File: src/rtl/es_pool_scheduler.sv
// Round-robin scheduler feeding entropy-source bits into the conditioner pool.
// Grants one eligible source per cycle and holds the full pool until the conditioner dequeues it.
//
//   state     | meaning
//   ----------+--------------------------------------------------------------
//   S_COLLECT | granting sources, shifting one bit per grant into the pool
//   S_FULL    | pool holds COND_WIDTH bits, waiting for deque
//   S_FAULT   | no usable source exists, fill_count retained
module es_pool_scheduler #(
  parameter int ES_SOURCES = 64,
  parameter int COND_WIDTH = 384,
  localparam int PTR_W     = $clog2(ES_SOURCES)
) (
  input  logic                  clk,
  input  logic                  rst,
  input  logic [ES_SOURCES-1:0] es_bit,
  input  logic [ES_SOURCES-1:0] es_valid,
  input  logic [ES_SOURCES-1:0] perm_fail,
  input  logic [ES_SOURCES-1:0] src_mask,
  input  logic                  debug_mode,
  input  logic [PTR_W-1:0]      debug_src,
  input  logic                  deque,
  output logic [ES_SOURCES-1:0] ack,
  output logic [COND_WIDTH-1:0] cond_out,
  output logic                  full,
  output logic                  empty,
  output logic [8:0]            fill_count,
  output logic                  all_fail
);

  typedef enum logic [1:0] {
    S_COLLECT = 2'd0,
    S_FULL    = 2'd1,
    S_FAULT   = 2'd2
  } state_t;

  localparam logic [8:0] FILL_MAX = 9'(COND_WIDTH);

  state_t                  state, state_nxt;
  logic [PTR_W-1:0]        ptr, ptr_nxt;
  logic [8:0]              fill_nxt;
  logic [COND_WIDTH-1:0]   pool_nxt;
  logic                    debug_mode_q;
  logic                    mode_chg;

  logic [ES_SOURCES-1:0]   healthy;
  logic [ES_SOURCES-1:0]   dbg_oh;
  logic [ES_SOURCES-1:0]   elig;
  logic [2*ES_SOURCES-1:0] elig_dbl;
  logic [ES_SOURCES-1:0]   elig_rot;
  logic [PTR_W-1:0]        grant_off;
  logic [PTR_W-1:0]        grant_idx;
  logic                    grant_any;
  logic                    fault_cond;
  logic                    grant_ok;

  assign mode_chg = debug_mode ^ debug_mode_q;
  assign healthy  = ~perm_fail & src_mask;

  always_comb begin
    dbg_oh            = '0;
    dbg_oh[debug_src] = 1'b1;
    elig              = es_valid & healthy;
    if (debug_mode) begin
      elig = elig & dbg_oh;
    end
  end

  assign fault_cond = debug_mode ? ~healthy[debug_src] : ~|healthy;

  // Rotate so that ptr sits at bit 0; the lowest set bit is then the next source in round-robin order.
  assign elig_dbl = {elig, elig} >> ptr;
  assign elig_rot = elig_dbl[ES_SOURCES-1:0];

  always_comb begin
    grant_off = '0;
    for (int i = ES_SOURCES - 1; i >= 0; i--) begin
      if (elig_rot[i]) begin
        grant_off = PTR_W'(i);
      end
    end
  end

  assign grant_idx = ptr + grant_off;
  assign grant_any = |elig;

  // Reset gates the grant directly so no ack leaks out while rst is held low.
  assign grant_ok = rst && (state == S_COLLECT) && !mode_chg && !fault_cond && grant_any;

  always_comb begin
    ack = '0;
    if (grant_ok) begin
      ack[grant_idx] = 1'b1;
    end
  end

  always_comb begin
    state_nxt = state;
    fill_nxt  = fill_count;
    ptr_nxt   = ptr;
    pool_nxt  = cond_out;
    case (state)
      S_COLLECT: begin
        if (mode_chg) begin
          fill_nxt = '0;
          if (fault_cond) begin
            state_nxt = S_FAULT;
          end
        end else if (fault_cond) begin
          state_nxt = S_FAULT;
        end else if (grant_any) begin
          pool_nxt = {cond_out[COND_WIDTH-2:0], es_bit[grant_idx]};
          ptr_nxt  = grant_idx + 1'b1;
          if (fill_count != FILL_MAX) begin
            fill_nxt = fill_count + 9'd1;
          end
          if (fill_count + 9'd1 >= FILL_MAX) begin
            state_nxt = S_FULL;
          end
        end
      end
      S_FULL: begin
        if (deque) begin
          fill_nxt  = '0;
          state_nxt = S_COLLECT;
        end
      end
      S_FAULT: begin
        if (!fault_cond) begin
          state_nxt = S_COLLECT;
        end
      end
      default: begin
        state_nxt = S_COLLECT;
      end
    endcase
  end

  always_ff @(posedge clk or negedge rst) begin
    if (!rst) begin
      state <= S_COLLECT;
    end else begin
      state <= state_nxt;
    end
  end

  always_ff @(posedge clk or negedge rst) begin
    if (!rst) begin
      ptr          <= '0;
      fill_count   <= '0;
      cond_out     <= '0;
      debug_mode_q <= 1'b0;
    end else begin
      ptr          <= ptr_nxt;
      fill_count   <= fill_nxt;
      cond_out     <= pool_nxt;
      debug_mode_q <= debug_mode;
    end
  end

  assign full     = (state == S_FULL);
  assign all_fail = (state == S_FAULT);
  assign empty    = (fill_count == 9'd0);

endmodule

File: config.mk
export PLATFORM = ihp-sg13g2
export DESIGN_NAME = es_pool_scheduler
export DESIGN_NICKNAME = d
export VERILOG_FILES = /design/src/rtl/es_pool_scheduler.sv
export SDC_FILE = /design/constraint.sdc
export NUM_CORES = 1
export LEC_CHECK = 0
export BUFFER_PORTS_ARGS = -buffer_cell sg13g2_buf_2
export CAP_MARGIN = 20
export CORE_ASPECT_RATIO = 1.5
export CORE_MARGIN = 20
export CORE_UTILIZATION = 50
export CTS_CLUSTER_SIZE = 8
export DETAILED_ROUTE_END_ITERATION = 10
export PLACE_DENSITY = 0.74
export SLEW_MARGIN = 20
export SYNTH_ARGS = -nofsm -noshare
export SYNTH_HDL_FRONTEND = slang
export SYNTH_SLANG_ARGS = --single-unit
File: constraint.sdc
create_clock -name clk -period 12.83 [get_ports clk]
set_clock_uncertainty 0.2 [all_clocks]
set_input_delay 2.566 -clock clk [delete_from_list [all_inputs] [get_ports clk]]
set_output_delay 2.566 -clock clk [all_outputs]
set_load 0.01 [all_outputs]
==> results of run 1 <==
==> state kept, by name (all words and copies together) (netlist names) <==
register / cells
debug_mode_q: 1
state: 2
fill_count: 9
ptr: 6
cond_out: 384
==> power groups by stage <==
stage               combinational (mW)  sequential, mW  clock, mW
floorplan                         1.99            1.79          0
global route                      2.68            1.79       1.15
detailed placement                2.44            1.80          0
finish                            2.52            1.79       1.12
CTS                               2.45            1.79       1.11
global placement                  2.43            1.80          0
==> cell usage after synthesis, types with 14 or more instances <==
| cell | number |
|---|---|
| mux2_1 | 534 |
| dfrbpq_1 | 402 |
| nor2_1 | 258 |
| buf_1 | 227 |
| o21ai_1 | 162 |
| nand2_1 | 151 |
| buf_2 | 113 |
| nor3_1 | 104 |
| a22oi_1 | 98 |
| nand3b_1 | 88 |
| nor2b_1 | 88 |
| mux4_1 | 87 |
| a221oi_1 | 84 |
| a21oi_1 | 83 |
| nand3_1 | 79 |
| and2_1 | 67 |
| nand4_1 | 66 |
| a21o_1 | 62 |
| nand2b_1 | 59 |
| buf_4 | 58 |
| or2_1 | 56 |
| nor4_1 | 51 |
| inv_1 | 35 |
| buf_8 | 29 |
| or3_1 | 22 |
| and3_1 | 17 |
| xnor2_1 | 15 |
| and4_1 | 14 |
==> layout make-up <==
class	count	area share (%)
multi-input combinational	2309	48.30
sequential	402	32.09
timing repair buffer	1030	14.33
clock buffer	66	4.879
inverter	42	0.3992
==> layer usage <==
metal	vias to the layer above	GRT usage, %
Metal5	-	0.07346
Metal4	90	4.439
Metal3	2268	22.09
Metal2	14300	38.45
Metal1	13190	-
==> through the flow <==
stage | std cells | hold WS [ns] | area [sq um] | power [mW]
final | 3849 | 0.09685 | 61360 | 5.426
after floorplan | 3181 | 0.05599 | 53820 | 3.781
after global routing | 3849 | 0.1135 | 61360 | 5.624
after CTS | 3849 | 0.09603 | 61360 | 5.351
after global placement | 3783 | 0.08452 | 58370 | 4.232
after detailed placement | 3783 | 0.07913 | 58370 | 4.243
==> critical path: stages <==
cell and delay [ns]:
buf_2 0.07, buf_1 0.15, buf_1 0.19, buf_1 0.22
inv_1 0.18, buf_1 0.19, nand2_1 0.11, nor4_1 0.09
nor4_2 0.43, a22oi_1 0.16, a221oi_1 0.29, a21o_1 0.19
nand4_1 0.22, a21oi_1 0.13, o21ai_1 0.08, a221oi_1 0.38
o21ai_1 0.19, o21ai_1 0.25, buf_1 0.22, nor2_1 0.08
a21o_1 0.12, nor4_1 0.45, nand2_1 0.42, nor3_1 0.35
buf_2 0.18
==> worst paths after layout <==
kind	startpoint	endpoint	slack [ns]	depth (start not counted)
setup / recovery	debug_src[2]	ack[48]	2.13	25
hold / removal	state[0]	state[1]	0.1	1
setup reg to reg	ptr[0]	cond_out[0]	6.93	25
hold reg to reg	state[0]	state[1]	0.1	1
max in group asynchronous	rst	fill_count[6]	7.83	10
min in group asynchronous	rst	cond_out[11]	2.37	1
==> logic make-up (layout without fill, tap and decap cells) <==
group / Yosys count / after routing
mux: 622 / 622
buf+inv: 470 / 1138
xor+xnor: 21 / 21
compound gates: 496 / 496
simple gates: 1170 / 1170
flops: 402 / 402
==> cell usage in the layout, fill, tap and decap left out, drive strengths merged, types with 10 or more instances in the layout <==
| cell | instances |
|---|---|
| or4 | 10 |
| nor3 | 111 |
| and4 | 14 |
| nand3b | 88 |
| mux4 | 87 |
| a21o | 62 |
| and3 | 17 |
| nand2b | 61 |
| or3 | 22 |
| mux2 | 535 |
| a21oi | 90 |
| and2 | 67 |
| nand4 | 66 |
| buf | 1096 |
| a221oi | 84 |
| nor2 | 270 |
| o21ai | 162 |
| xnor2 | 15 |
| a22oi | 98 |
| dfrbpq | 402 |
| nor4 | 62 |
| nand3 | 79 |
| nor2b | 88 |
| or2 | 56 |
| nand2 | 159 |
| inv | 42 |
==> impl_metrics.ini, run 1 <==
[run_status]
outcome = completed

[global_route]
grt_max_degree = 9
grtUsageTotal_pct = 15.77
grt_overflow = 0
grt_antenna_before_repair = 0
grt_first_pass_wirelength_microns = 240200
grt_pass1_vias = 27730

[floorplanning]
dieArea_sq_um = 136000
start_util_pct = 50.72
rows = 105
n_tap_cell = 0
ios = 726
die_x_microns = 307.9
coreArea_sq_um = 106100
die_y_microns = 441.8

[pwr]
internal_power_mw = 3.546
pwr-share-comb_pct = 46.5
peakVddDrop_mv = 3.080
p_sw_share_pct = 34.59
p_leak_nw = 3218
p_sw_mw = 1.877
p_per_area_nw_per_um2 = 88.43
seq_power_share_pct = 32.9
p_clk_share_pct = 20.6

[cells_and_area]
multi_input_area_sq_um = 29640
drive_gt1_share_pct = 21.98
seqCellArea_sq_um = 19690
antenna_cells = 0
final_core_util_pct = 57.83
final_net_count = 4111
area_growth_pct = 14.01
fill_cells = 5525

[timing]
worst_pin_slew_ns = 0.6377
relSlewSlack_pct = 74.57
rsz0062_at_grt = false
slew_viol_final = 0
finalHoldViolations = 0
period_share_pct = 83.37
fmax_mhz = 93.50
post-route-min-period_ns = 10.70
timing.final.ws_setup_ns = 2.134
drv_fanout = 0
tns_ns = 0
setup_viol_count_final = 0

[synthesis]
synth_compound_area_share_pct = 10.02
synth.cell_area_sq_um = 53820
yosysWarnings = 1
syn-instance-count = 3181
synth_simple_gate_area_share_pct = 20.28
ys_seq_area_share_pct = 36.59
yosysTopAreaCell = dfrbpq_1
avgSynthCellArea_sq_um = 16.92
synth_top_flop_cell = dfrbpq_1
synth_top_area_share_pct = 36.59
synth_seq_cells = 402
synth_nets = 3447
synth_comb_area_leader = multiplexers
ys_types = 40
synthMuxAreaShare_pct = 24.20
synth_area_leaders = dfrbpq_1 37%, mux2_1 18%, mux4_1 6.2%
synth_xor_area_share_pct = 0.5664

[setup_path]
arrival_ns = 7.93
cp_data_required_time_ns = 10.06
critPathKind = in -> out
cp_max_fo = 8
critPathLaunchType = input port
crit_path_end_kind = primary output

[routing]
via_per_inst = 7.753
via_count = 29840
ant_nets = 0
top_layer_used = Metal5
post-route-drc-count = 0
dr.pass1.iters = 5
drtIter0Drc = 3658
wire_per_inst_microns = 44.72
routed-wl-metal4_microns = 25510
metal2Wirelength_microns = 76450
drt_wl_total_microns = 172100
wl_metal3_microns = 69470

[clocking]
insertion_delay_ns = 0.29
cts_tree = built
cts.hold.buffers_added = 0
clock_sinks = 402
post_cts.repair.setup_buffers = 0
ctsResizeCount = 0
cts_max_path_buffers = 3
htree_levels = 3
clockRootBuffer = buf_16
cts_inserted_buffers = 60
clkSlewWorstSetupHoldPaths_ns = 0.02

[min_path]
worstHoldPathType = reg -> reg

[placed_design]
io_buffers = 725
pre_cts_ws_ns = 2.318
gp_congestion = 0.6723
dp_hpwl_microns = 144400

[flow_run]
maxCapViolCount = 0
(Power assumes the default switching activity.)
==> run 2: changes to the inputs <==
- PLACE_DENSITY: 0.74 -> 0.77
- clock period: 12.83 -> 9.1 ns (I/O delays scaled with it)
==> run 2 against run 1 <==
Die area unchanged. Sequential share of layout area down 0.14 points. Worst setup slack worse by 1.8 ns. Largest power group unchanged. Sequential power up 40%. Critical path type unchanged. Non-clock buffer count up 34. Combinational power up 43%.
==> impl_metrics.ini, run 2 (same netlist as run 1, synthesis figures left out) <==
[clocking]
clkSlewWorstSetupHoldPaths_ns = 0.02
clock_sinks = 402
clockRootBuffer = buf_16
cts_max_path_buffers = 3
cts.hold.buffers_added = 0
cts_inserted_buffers = 60
htree_levels = 3
cts_tree = built
insertion_delay_ns = 0.29

[cells_and_area]
layout_common_cells = 727 x buf_2, 534 x mux2_1, 402 x dfrbpq_1, 337 x buf_1, 258 x nor2_1
final_cell_area_sq_um = 61620
largest-register = cond_out
fill_cells = 5502
antenna_cells = 0
largest_register_ffs = 384
final_net_count = 4145
final_cells = 3884
mostFrequentLayoutCell = buf_2
area_growth_pct = 14.50
final_core_util_pct = 58.07
drive_gt1_share_pct = 21.86
reg_top3 = cond_out: 384 flops, fill_count: 9 flops, ptr: 6 flops

[routing]
via_count = 29780
drtIter0Drc = 3565
post-route-drc-count = 0
drt_wl_total_microns = 170500
wire_per_inst_microns = 43.89
dr.pass1.iters = 5
ant_nets = 0
via_per_inst = 7.668

[timing]
slew_viol_final = 0
rsz0062_at_grt = false
finalHoldViolations = 0
relSlewSlack_pct = 75.78
worst_pin_slew_ns = 0.6072
post-route-min-period_ns = 8.771
timing.final.ws_setup_ns = 0.3293
worst_hold_slack_ns = 0.09183
setup_viol_count_final = 0
drv_fanout = 0
period_share_pct = 96.38
tns_ns = 0
fmax_mhz = 114.0

[setup_path]
critical_path.slowest_cell = a22oi_1
slowest_delay_ns = 0.38
crit_path_frequent_cell = o21ai_1
cp_data_required_time_ns = 7.08
cp_max_fo = 8
arrival_ns = 6.75
critPathKind = in -> out
crit_path_end_kind = primary output
crit_chain = buf_2 -> buf_1 -> nor2b_1 -> a22oi_1 -> buf_1 -> nor4_1 -> nor4_2 -> a22oi_1 -> a221oi_1 -> a21o_1 -> nand4_1 -> a21oi_1 -> o21ai_1 -> a221oi_1 -> o21ai_1 -> o21ai_1 -> buf_1 -> nor3_2 -> o21ai_1 -> xor2_1 -> nor2_1 -> nand2_1 -> nor2_1 -> buf_2
critPathLaunchType = input port

[global_route]
grt_pass1_vias = 27480
grt_max_degree = 9
grt_overflow = 0
grtUsageTotal_pct = 15.49
grt_first_pass_wirelength_microns = 236200
grt_antenna_before_repair = 0

[pwr]
peakVddDrop_mv = 3.793
total_power_mw = 7.696
p_per_area_nw_per_um2 = 124.9
p_leak_nw = 3198

[placed_design]
gp_congestion = 0.7224
place_inst = 3814
pre_cts_ws_ns = 0.4236
place_area_sq_um = 58600
dp_hpwl_microns = 142900
io_buffers = 725

[floorplanning]
coreArea_sq_um = 106100
dieArea_sq_um = 136000
ios = 726
die_y_microns = 441.8
n_tap_cell = 0
die_x_microns = 307.9
start_util_pct = 50.72
rows = 105

[flow_run]
maxCapViolCount = 0

[run_status]
outcome = completed

[min_path]
worstHoldPathType = reg -> reg
-- run 2: timing repair --
item / 4_1_cts / 5_1_grt
resized for setup: 0 / 1
setup buffers: 0 / 3
setup endpoints to repair: 0 / 29
-- run 2: metal layers --
| layer | wire [microns] | track usage (%) | up-vias |
|---|---|---|---|
| Metal1 | - | - | 13250 |
| Metal3 | 68280 | 21.34 | 2403 |
| Metal5 | 640 | 0.08866 | - |
| Metal2 | 74870 | 37.70 | 14050 |
| Metal4 | 26660 | 4.825 | 78 |
-- run 2: path summary, 6_finish.rpt --
path	from	depth (start not counted)	slack [ns]	endpoint
min in group asynchronous	rst	2	1.78	cond_out[71]
max	debug_src[1]	24	0.33	ack[7]
min reg2reg	state[0]	1	0.09	state[1]
min	state[0]	1	0.09	state[1]
max in group asynchronous	rst	8	5.45	cond_out[229]
max reg2reg	ptr[0]	26	3.12	cond_out[0]
-- run 2: critical path: cells and delay by family --
family / cells / cell delay, ns
and+or+nand+nor: 8 / 1.54
xor gates and xnor gates: 1 / 0.25
AOI/OAI and AO/OA: 10 / 2.37
buffers and inverters: 5 / 0.77
-- run 2: layout make-up --
type	instances	area (sq um)	area share, %
timing repair buffer	1064	9041	14.67
multi-input combinational	2309	29650	48.11
clock inverter	1	5.443	0.008833
clock buffer	66	2994	4.858
sequential	402	19690	31.96
inverter	42	244.9	0.3975
-- run 2: power breakdown --
group          switching (mW)  internal, mW
logic                    2.13          1.49
clock network           0.514          1.05
registers              0.0361          2.48
total                    2.68          5.01
